### config.mk
export PLATFORM = asap7
export DESIGN_NAME = alu_shift_sequencer
export DESIGN_NICKNAME = d
export VERILOG_FILES = /design/src/rtl/alu_shift_sequencer.sv
export SDC_FILE = /design/constraint.sdc
export NUM_CORES = 1
export LEC_CHECK = 0
export BUFFER_PORTS_ARGS = -buffer_cell BUFx2_ASAP7_75t_R
export CORE_MARGIN = 0.75
export CORE_UTILIZATION = 62
export CORNER = TC
export CTS_BUF_LIST = BUFx4_ASAP7_75t_R BUFx8_ASAP7_75t_R
export CTS_CLUSTER_SIZE = 8
export DETAILED_ROUTE_END_ITERATION = 8
export PLACE_DENSITY = 0.88
export SYNTH_ARGS = -nofsm -noshare
export SYNTH_HDL_FRONTEND = slang
export SYNTH_SLANG_ARGS = --single-unit
### constraint.sdc
# times in ps, capacitances in fF
create_clock -name Clock -period 730 [get_ports Clock]
set_clock_uncertainty 10 [all_clocks]
set_input_delay 182.5 -clock Clock [delete_from_list [all_inputs] [get_ports Clock]]
set_output_delay 182.5 -clock Clock [all_outputs]
set_load 5 [all_outputs]
### src/rtl/alu_shift_sequencer.sv
// Multi-cycle sequencer that drives the ALU's FunSel/WF pins to build N-bit shifts/rotates from single-bit steps.
// Optional feature: define FLAGS_LAST_ONLY_EN to limit flag writes of non-circular shifts to the final step.
module alu_shift_sequencer #(
    parameter int unsigned CNT_W = 5
) (
    input  logic             Clock,
    input  logic             Reset,
    input  logic             Start,
    input  logic [2:0]       Op,
    input  logic             Width,
    input  logic [CNT_W-1:0] Count,
    output logic [4:0]       FunSel,
    output logic             WF,
    output logic             AccLoad,
    output logic             AccSel,
    output logic             Busy,
    output logic             Done,
    output logic             Err
);

    localparam int unsigned OP_W = 3;

    typedef enum logic [1:0] {
        IDLE  = 2'd0,
        LOAD  = 2'd1,
        SHIFT = 2'd2,
        DONE  = 2'd3
    } state_t;

    state_t           state_q, state_d;
    logic [OP_W-1:0]  op_q, op_d;
    logic             width_q, width_d;
    logic [CNT_W-1:0] rem_q, rem_d;
    logic             illegal_q, illegal_d;

    logic [4:0] fun_sel_d;
    logic       wf_d, acc_load_d, acc_sel_d, busy_d, done_d, err_d;
    logic [3:0] shift_code;

    // Next state plus the outputs that belong to that next state, so every output leaves a flop.
    always_comb begin
        state_d    = state_q;
        op_d       = op_q;
        width_d    = width_q;
        rem_d      = rem_q;
        illegal_d  = illegal_q;
        fun_sel_d  = 5'b00000;
        wf_d       = 1'b0;
        acc_load_d = 1'b0;
        acc_sel_d  = 1'b0;
        busy_d     = 1'b0;
        done_d     = 1'b0;
        err_d      = 1'b0;
        shift_code = 4'b0000;

        case (state_q)
            IDLE: begin
                if (Start) begin
                    op_d      = Op;
                    width_d   = Width;
                    rem_d     = Count;
                    illegal_d = (Op > OP_W'(4));
                    state_d   = (Op > OP_W'(4)) ? DONE : LOAD;
                end
            end
            LOAD: begin
                state_d = (rem_q == '0) ? DONE : SHIFT;
            end
            SHIFT: begin
                if (rem_q >= CNT_W'(1)) begin
                    rem_d = rem_q - CNT_W'(1);
                end
                if (rem_q <= CNT_W'(1)) begin
                    state_d = DONE;
                end
            end
            DONE: begin
                state_d = IDLE;
            end
            default: begin
                state_d = IDLE;
            end
        endcase

        case (op_d)
            3'd0:    shift_code = 4'b1011;
            3'd1:    shift_code = 4'b1100;
            3'd2:    shift_code = 4'b1101;
            3'd3:    shift_code = 4'b1110;
            3'd4:    shift_code = 4'b1111;
            default: shift_code = 4'b0000;
        endcase

        case (state_d)
            LOAD: begin
                acc_load_d = 1'b1;
                fun_sel_d  = {width_d, 4'b0000};
                busy_d     = 1'b1;
            end
            SHIFT: begin
                acc_load_d = 1'b1;
                acc_sel_d  = 1'b1;
                fun_sel_d  = {width_d, shift_code};
                busy_d     = 1'b1;
`ifdef FLAGS_LAST_ONLY_EN
                // Rotates chain through C, so they must write flags on every step.
                wf_d = (op_d == OP_W'(3)) || (op_d == OP_W'(4)) || (rem_d == CNT_W'(1));
`else
                wf_d = 1'b1;
`endif
            end
            DONE: begin
                done_d = 1'b1;
                err_d  = illegal_d;
            end
            default: begin
            end
        endcase
    end

    always_ff @(posedge Clock or posedge Reset) begin
        if (Reset) begin
            state_q   <= IDLE;
            op_q      <= '0;
            width_q   <= 1'b0;
            rem_q     <= '0;
            illegal_q <= 1'b0;
            FunSel    <= 5'b00000;
            WF        <= 1'b0;
            AccLoad   <= 1'b0;
            AccSel    <= 1'b0;
            Busy      <= 1'b0;
            Done      <= 1'b0;
            Err       <= 1'b0;
        end else begin
            state_q   <= state_d;
            op_q      <= op_d;
            width_q   <= width_d;
            rem_q     <= rem_d;
            illegal_q <= illegal_d;
            FunSel    <= fun_sel_d;
            WF        <= wf_d;
            AccLoad   <= acc_load_d;
            AccSel    <= acc_sel_d;
            Busy      <= busy_d;
            Done      <= done_d;
            Err       <= err_d;
        end
    end

endmodule
### asap7_excerpts/config.mk
# Some lines of asap7/config.mk
# The design's config.mk overrides what is set with ?=.
export DONT_USE_CELLS          = *x1p*_ASAP7* *xp*_ASAP7*
export DONT_USE_CELLS          += SDF* ICG*
export IO_PLACER_H             ?= M4
export IO_PLACER_V             ?= M5
export MIN_ROUTING_LAYER       ?= M2
export MIN_CLK_ROUTING_LAYER   ?= M4
export MAX_ROUTING_LAYER       ?= M7
### asap7_excerpts/tech.lef
# Some lines of asap7/lef/asap7_tech_1x_201209.lef
LAYER M2
  TYPE ROUTING ;
  DIRECTION HORIZONTAL ;
  WIDTH 0.018 ;
  PITCH 0.045 0.036 ;
END M2
LAYER M3
  TYPE ROUTING ;
  DIRECTION VERTICAL ;
  PITCH 0.036 ;
  WIDTH 0.018 ;
END M3
LAYER M4
  TYPE ROUTING ;
  DIRECTION HORIZONTAL ;
  PITCH 0.048 ;
  WIDTH 0.024 ;
END M4
LAYER M5
  TYPE ROUTING ;
  DIRECTION VERTICAL ;
  PITCH 0.048 ;
  WIDTH 0.024 ;
END M5
LAYER M6
  TYPE ROUTING ;
  DIRECTION HORIZONTAL ;
  PITCH 0.064 ;
  WIDTH 0.032 ;
END M6
LAYER M7
  TYPE ROUTING ;
  DIRECTION VERTICAL ;
  PITCH 0.064 ;
  WIDTH 0.032 ;
  TYPE ROUTING ;
  DIRECTION VERTICAL ;
END M7
# Some lines of asap7/lef/asap7sc7p5t_28_R_1x_220121a.lef
SITE asap7sc7p5t
  CLASS CORE ;
  SIZE 0.054 BY 0.270 ;
END asap7sc7p5t
### asap7_excerpts/setRC.tcl
# Some lines of asap7/setRC.tcl
# Resistance in kohm and capacitance in fF, per um of wire. Final timing uses extracted values instead.
set_layer_rc -layer M2 -resistance 4.62311E-02 -capacitance 1.84542E-01
set_layer_rc -layer M3 -resistance 3.63251E-02 -capacitance 1.53955E-01
set_layer_rc -layer M4 -resistance 2.03083E-02 -capacitance 1.89434E-01
set_layer_rc -layer M5 -resistance 1.93005E-02 -capacitance 1.71593E-01
set_layer_rc -layer M6 -resistance 1.18619E-02 -capacitance 1.76146E-01
set_layer_rc -layer M7 -resistance 1.25311E-02 -capacitance 1.47030E-01
set_wire_rc -signal -resistance 3.23151E-02 -capacitance 1.73323E-01
set_wire_rc -clock -resistance 5.13971E-02 -capacitance 1.44549E-01
### asap7_excerpts/cells.lib
/* Parts of the Liberty data used for synthesis and timing (excerpt, values as in the source). It
   holds, for a selection of cell families, the type with the most total area after synthesis. It
   also covers part of the worst setup path after synthesis. Some of that path's arcs have their
   delay table, in full. Of an arc's conditions, only those that set its delay on the path are kept.
   Units and nominal conditions, the same in each file, are given once. Everything else is left out.
   */
/* asap7/lib/NLDM/asap7sc7p5t_AO_RVT_TT_nldm_211120.lib.gz */
library (asap7sc7p5t_AO_RVT_TT_nldm_211120) {
  delay_model : table_lookup;
  capacitive_load_unit (1,ff);
  leakage_power_unit : "1pW";
  time_unit : "1ps";
  voltage_unit : "1V";
  nom_temperature : 25;
  nom_voltage : 0.7;
  operating_conditions (PVT_0P7V_25C) {
    process : 1;
    temperature : 25;
    voltage : 0.7;
  }
  lu_table_template (delay_template_7x7_x1) {
    variable_1 : input_net_transition;
    variable_2 : total_output_net_capacitance;
  }
  cell (AO31x2_ASAP7_75t_R) {
    area : 0.23328;
    pin (Y) {
      direction : output;
      function : "(A1 * A2 * A3) + (B)";
      max_capacitance : 92.16;
      timing () {
        related_pin : "B";
        timing_sense : positive_unate;
        timing_type : combinational;
        when : "(A1 * A2 * !A3)";
        cell_rise (delay_template_7x7_x1) {
          index_1 ("5, 10, 20, 40, 80, 160, 320");
          index_2 ("1.44, 2.88, 5.76, 11.52, 23.04, 46.08, 92.16");
          values ( \
            "23.1034, 27.172, 33.856, 45.8553, 68.8557, 114.464, 205.637", \
            "24.6817, 28.6435, 35.279, 47.2633, 70.2593, 115.92, 207.099", \
            "27.9571, 31.9577, 38.6684, 50.6507, 73.6628, 119.332, 210.517", \
            "34.2765, 38.3376, 45.0851, 57.1325, 80.0991, 125.744, 216.96", \
            "43.6856, 48.0424, 55.0227, 67.2196, 90.31, 135.951, 227.187", \
            "57.2632, 62.0704, 69.4457, 81.9125, 105.101, 150.949, 242.083", \
            "76.7812, 82.2586, 90.3862, 103.38, 126.755, 172.509, 263.876" \
          );
        }
      }
    }
    pin (A1) {
      direction : input;
      capacitance : 1.10756;
    }
    pin (A2) {
      direction : input;
      capacitance : 1.03094;
    }
    pin (A3) {
      direction : input;
      capacitance : 1.02065;
    }
    pin (B) {
      direction : input;
      capacitance : 0.911775;
    }
  }
}
/* asap7/lib/NLDM/asap7sc7p5t_INVBUF_RVT_TT_nldm_220122.lib.gz */
library (asap7sc7p5t_INVBUF_RVT_TT_nldm_211120) {
  cell (INVx1_ASAP7_75t_R) {
    area : 0.04374;
    leakage_power () {
      value : 51.1588;
    }
    pin (Y) {
      direction : output;
      function : "!A";
      max_capacitance : 46.08;
    }
    pin (A) {
      direction : input;
      capacitance : 0.619928;
    }
  }
}
/* asap7/lib/NLDM/asap7sc7p5t_SEQ_RVT_TT_nldm_220123.lib */
library (asap7sc7p5t_SEQ_RVT_TT_nldm_220123) {
  cell (DFFASRHQNx1_ASAP7_75t_R) {
    area : 0.37908;
    leakage_power () {
      value : 288.555;
    }
    pin (QN) {
      direction : output;
      function : "IQN";
      max_capacitance : 46.08;
    }
    pin (CLK) {
      direction : input;
      capacitance : 0.462899;
    }
    pin (D) {
      direction : input;
      capacitance : 0.561679;
    }
    pin (RESETN) {
      direction : input;
      capacitance : 0.73979;
    }
    pin (SETN) {
      direction : input;
      capacitance : 1.07945;
    }
    ff (IQN,IQNN) {
      clear : "!SETN";
      clocked_on : "CLK";
      next_state : "!D";
      preset : "!RESETN";
    }
  }
}
/* asap7/lib/NLDM/asap7sc7p5t_SIMPLE_RVT_TT_nldm_211120.lib.gz */
library (asap7sc7p5t_SIMPLE_RVT_TT_nldm_211120) {
  lu_table_template (delay_template_7x7_x1) {
    variable_1 : input_net_transition;
    variable_2 : total_output_net_capacitance;
  }
  cell (AND3x1_ASAP7_75t_R) {
    area : 0.08748;
    leakage_power () {
      value : 100.76;
    }
    pin (Y) {
      direction : output;
      function : "(A * B * C)";
      max_capacitance : 46.08;
    }
    pin (A) {
      direction : input;
      capacitance : 0.589755;
    }
    pin (B) {
      direction : input;
      capacitance : 0.553015;
    }
    pin (C) {
      direction : input;
      capacitance : 0.55229;
    }
  }
  cell (OR3x1_ASAP7_75t_R) {
    area : 0.08748;
    pin (Y) {
      direction : output;
      function : "(A) + (B) + (C)";
      max_capacitance : 46.08;
      timing () {
        related_pin : "B";
        timing_sense : positive_unate;
        timing_type : combinational;
        cell_rise (delay_template_7x7_x1) {
          index_1 ("5, 10, 20, 40, 80, 160, 320");
          index_2 ("0.72, 1.44, 2.88, 5.76, 11.52, 23.04, 46.08");
          values ( \
            "13.835, 16.9088, 22.7416, 34.1775, 56.9089, 102.297, 192.989", \
            "15.564, 18.6326, 24.4727, 35.9151, 58.6513, 104.04, 194.734", \
            "18.5964, 21.6863, 27.5411, 39.0138, 61.7936, 107.149, 197.887", \
            "22.7478, 25.8686, 31.7771, 43.2836, 66.0511, 111.463, 202.177", \
            "28.2969, 31.4438, 37.3344, 48.8049, 71.7245, 117.19, 207.858", \
            "35.3496, 38.7073, 44.6286, 56.1119, 78.9543, 124.601, 215.412", \
            "43.5154, 47.1063, 53.3978, 64.7669, 87.5583, 133.073, 224.447" \
          );
        }
      }
    }
    pin (A) {
      direction : input;
      capacitance : 0.591509;
    }
    pin (B) {
      direction : input;
      capacitance : 0.553062;
    }
    pin (C) {
      direction : input;
      capacitance : 0.553348;
    }
  }
}
**Word level (Yosys, flattened, before mapping)**

Index checks and enable logic that the tools add are counted.
W data, S select, Z words.

- $add $sub $neg: 1
- Equality and inequality tests: 12
- Multiplexer cells: 20
- Reduce and logical (&&, ||, !) cells: 6
- Magnitude comparators: 3

Operators by type and width:

| kind | number |
|---|---|
| $pmux W4 S5 | 1 |
| $pmux W5 S2 | 2 |
| $mux W5 | 2 |
| $mux W1 | 9 |
| $eq A2 B2 Y1 const B | 4 |
| $pmux W2 S4 | 1 |
| $eq A3 B2 Y1 const B | 2 |
| $mux W2 | 3 |
| $mux W3 | 2 |
| $ge A5 B1 Y1 const B | 1 |
| $le A5 B1 Y1 const B | 1 |
| $logic_not A5 Y1 | 1 |
| $sub A5 B1 Y5 const B | 1 |
| $eq A2 B1 Y1 const B | 2 |
| $ne A2 B2 Y1 const B | 2 |
| $eq A3 B1 Y1 const B | 1 |
| $eq A3 B3 Y1 const B | 1 |
| $gt A3 B3 Y1 const B | 1 |
| $logic_not A3 Y1 | 1 |
| $reduce_and A3 Y1 | 1 |
| $logic_not A2 Y1 | 1 |
| $reduce_bool A2 Y1 | 1 |
| $reduce_or A2 Y1 | 1 |

- Word-level logic and storage cells: 52
- Register bits after elaboration: 21

**Logic depth before layout (Yosys ltp)**

- Depth in word-level cells: 7
- Mapped depth: 7
- Mapped depth without buffers: 5

**Least setup slack after synthesis**

OpenSTA, ideal clock, no wires.

- Path kind: input to register
- From: input Start
- To: register FunSel[4]
- Setup slack: 397.3 ps
- Path buffers: 1
- Stages on the path: 5
- Library setup time: 20.0 ps
- Arrival: 302.7 ps
- Cell sequence: AND3x1 > BUFx6f > AO31x2 > OR3x1 > AND3x2

- Cells in the longest elaborated chain, start to end: 4

Ends and longest elaborated chain:

| element | line | source |
|---|---|---|
| from (decl) | 8 | `input logic Start,` |
| $mux W2 | 58 | `if (Start) begin` |
| $pmux W2 S4 | 56 | `case (state_q)` |
| $eq A2 B2 Y1 / $eq A2 B1 Y1 (equally long branches) | 94 | `case (state_d)` |
| $pmux W5 S2 (*) | 94 |  |
| net fun_sel_d[4] | 36 | `logic [4:0] fun_sel_d;` |
| to (signal assigned) | 141 | `FunSel <= fun_sel_d;` |
| to (decl) | 12 | `output logic [4:0] FunSel,` |

The timed path passes the listed nets; every way through them passes the cells marked *.
A chain may end at the register's enable or synchronous reset.

**Worst setup path after layout**

- From: register Busy
- To: output Busy

RTL lines:

| element | line | source |
|---|---|---|
| from (decl) | 16 | `output logic Busy,` |
| from (signal assigned) | 145 | `Busy <= busy_d;` |

No word-level cell between the ends.

**Cells and area after synthesis, for the excerpt's cell types**

Instances and area:

| library cell | number | total area (um^2) |
|---|---|---|
| DFFASRHQNx1 | 21 | 7.961 |
| INVx1 | 20 | 0.875 |
| AND3x1 | 7 | 0.612 |
| OR3x1 | 4 | 0.350 |
| AO31x2 | 1 | 0.233 |
| types not in the excerpt (31) | 62 | 7.071 |
| total | 115 | 17.102 |

**Slew, load and delay along the worst setup path after synthesis**

OpenSTA, ideal clock, no wires.

- Path kind: input to register
- Input arrival: 182.5 ps

Arc by arc:

| library cell | pins | edge in and out | input slew (ps) | fanout | load capacitance (fF) | arc delay (ps) | arrival at the output (ps) |
|---|---|---|---|---|---|---|---|
| AND3x1 | C -> Y | rise -> rise | 0.0 | 1 | 1.20 | 24.8 | 207.3 |
| BUFx6f | A -> Y | rise -> rise | 17.8 | 9 | 6.02 | 21.6 | 228.9 |
| AO31x2 | B -> Y | rise -> rise | 13.3 | 3 | 2.02 | 27.3 | 256.3 |
| OR3x1 | B -> Y | rise -> rise | 15.8 | 2 | 1.11 | 19.0 | 275.3 |
| AND3x2 | C -> Y | rise -> rise | 13.3 | 1 | 0.56 | 27.5 | 302.7 |

- Arrival: 302.7 ps
- Data required time: 700.0 ps
- Setup slack: 397.3 ps

==> impl_metrics.tcl <==
set metrics [dict create \
    outcome "finished clean" \
    fp-row-count 19 \
    synth_seq_area_share 0.4655 \
    p_clk_frac 0.098 \
    cts_resized 0 \
    cts-buffers-inserted 3 \
    synth_top_cell_by_area "DFFASRHQNx1" \
    worstSkewPairLatency_ps 52 \
    dieWidth_um 6.752 \
    setup_viol 0 \
    powerDensity_nw_per_um2 10010 \
    syn2layout_area_growth_pct 17.39 \
    power_uw 201.0 \
    cp_cell_sequence "INVx1 > BUFx2" \
    fmax_mhz 2892 \
    slowest_delay_ps 59 \
    cts-root-buf "BUFx4" \
    wl_per_cell_um 1.319 \
    io_pins 23 \
    cts.sinks 21 \
    cts_buffer_depth 2 \
    synth_flop_cell "DFFASRHQNx1" \
    cts_max_level 1 \
    multiInputGateArea_um2 6.998 \
    synth.distinct_cells 36 \
    nNetsFinal 166 \
    crit_type "flip-flop to output port" \
    synthTopCellsByCount "DFFASRHQNx1 (21), INVx1 (20), AND3x1 (7)" \
    period_share 0.4737 \
    io_buffers 22 \
    drc_errors 0 \
    drt-total-wl_um 252 \
    dieArea_um2 45.59 \
    end_kind "output port" \
    crit_required_ps 538 \
    cts_setup_buffers 0 \
    syn_avg_cell_area_um2 0.1487 \
    p_sw_frac 0.4199 \
    arrival_ps 153 \
    hold_buffers 0 \
    cp_max_fo 2 \
    power.net_switching_uw 84.38 \
    synth_async_sr_flop_share 1.000 \
    regArea_um2 7.961 \
    grt_first_pass_wirelength_um 424 \
    startpoint_type "flip-flop" \
    pwr-share-comb 0.544 \
    placedCellCount 187 \
    maxSlewHeadroom 0.4594 \
    internal-power_uw 116.6 \
    worst_pin_slew_ps 173.0 \
    vias_per_cell 5.639 \
    drt_iter0_markers 15 \
    initial_core_util 0.6364 \
    worstHoldPathType "flip-flop to flip-flop" \
    synth_seq_cells 21 \
    clkTransAtPathRegs_ps 22 \
    rsz0062_at_grt "no" \
    synth_area_um2 17.10 \
    route.vias.total 1077 \
    final_cells 191 \
    coreArea_um2 26.87 \
    final_util 0.7472 \
    min_period_ps 345.8 \
    dp_slack_ps 348.4 \
    grt_max_degree 22 \
    drv_cap 0 \
    netlist_instances 115 \
    crit_path_top_delay_cell "DFFASRHQNx1" \
    fillers 135 \
    finalSetupTns_ps 0 \
    synth_most_common_cell "DFFASRHQNx1" \
    p_leak_nw 12.06 \
    die-height_um 6.752 \
    grt_usage 0.07703 \
    slew_violations 0 \
    first_pass_iters 3 \
    postRouteAntennaNets 0 \
    postLayoutSetupSlackWorst_ps 384.2 \
    cts_tree "built" \
    pwr-share-seq 0.358 \
    synth.top_cell.area_share 0.4655 \
    ir_drop_v 0.005341 \
    diodes 0 \
    ys_warn_count 1 \
    place_hpwl_um 199.7 \
    grt.overflow.total 0 \
    grt_pass1_vias 1093 \
    synthTopCellsByArea "DFFASRHQNx1 (47%), INVx1 (5.1%), AND3x1 (3.6%)" \
    hold_viol 0 \
    final_layout_size_suffix_gt1_frac 0.3464 \
    place_congestion 0.4890 \
]
==> sequential cells by signal, summed over array words and instances, names as in the netlist <==
name	cells
Done	1
state_q	2
width_q	1
FunSel	5
rem_q	5
illegal_q	1
op_q	3
Busy	1
Err	1
AccSel	1
==> path summary, 6_finish.rpt <==
path / start / end / slack (ps) / depth (start not counted)
min reg2reg: rem_q[4]$_DFFE_PP0P_ / rem_q[4]$_DFFE_PP0P_ / 63 / 1
min in group asynchronous: Reset / FunSel[2]$_DFF_PP0_ / 159 / 2
max reg2reg: state_q[0]$_DFF_PP0_ / FunSel[4]$_DFF_PP0_ / 433 / 4
max: Busy$_DFF_PP0_ / Busy / 384 / 2
max in group asynchronous: Reset / rem_q[2]$_DFFE_PP0P_ / 520 / 2
min: rem_q[4]$_DFFE_PP0P_ / rem_q[4]$_DFFE_PP0P_ / 63 / 1
==> cell usage in the layout (no fill, tap or decap), types with 2 or more instances in the layout <==
cell type    count
AND2x2           4
AND3x1           7
AND4x1           2
AND4x2           2
AO21x1           6
AO21x2           2
AOI211x1         3
AOI21x1          3
BUFx2           22
BUFx4            4
DFFASRHQNx1     21
INVx1           20
INVx3            2
NAND2x1          3
NOR2x1           4
OA21x2           5
OAI21x1          2
OR2x2            2
OR3x1            4
TIEHIx1         21
==> cell type report <==
cell class	instances	share of cell area
timing repair buffer	22	0.07988
tap	38	0.05519
inverter	23	0.05374
clock buffer	4	0.02033
multi-input combinational	62	0.3486
sequential	21	0.3965
tie	21	0.04575
==> logic make-up after synthesis <==
| kind of cell | after synthesis | share of synthesized area |
|---|---|---|
| xor+xnor | 2 | 0.01876 |
| flops | 21 | 0.4655 |
| compound gates | 27 | 0.1944 |
| other cells | 1 | 0.002558 |
| simple gates | 33 | 0.1961 |
| buf+inv | 31 | 0.1228 |
==> metrics by stage <==
stage | hold slack, ps | area [um2]
CTS | 63.25 | 20.08
floorplan | 58.96 | 17.98
global route | 66.78 | 20.08
finish | 63.05 | 20.08
detailed placement | 63.50 | 19.67
global placement | 62.22 | 19.67
==> critical path: cells and delay by family (launching register included) <==
kind / cells / cell delay [ps]
buf+inv: 2 / 43
flops: 1 / 59
==> metal layers <==
| layer | vias to the layer above | track usage | routed length (um) |
|---|---|---|---|
| M1 | 431 | - | - |
| M2 | 580 | 0.1511 | 85 |
| M3 | 46 | 0.1724 | 137 |
| M4 | 20 | 0.01649 | 13 |
| M5 | 0 | 0.03614 | 15 |
| M6 | 0 | 0 | 0 |
| M7 | - | 0 | 0 |
==> power groups by stage <==
stage / clock, mW / sequential, mW / combinational, mW
after global placement: 0 / 0.0723 / 0.107
after detailed placement: 0 / 0.0729 / 0.109
after floorplan: 0 / 0.0671 / 0.110
after CTS: 0.0200 / 0.0719 / 0.110
after global routing: 0.0211 / 0.0734 / 0.115
final: 0.0197 / 0.0719 / 0.109
Power figures use the tool's default switching activity.
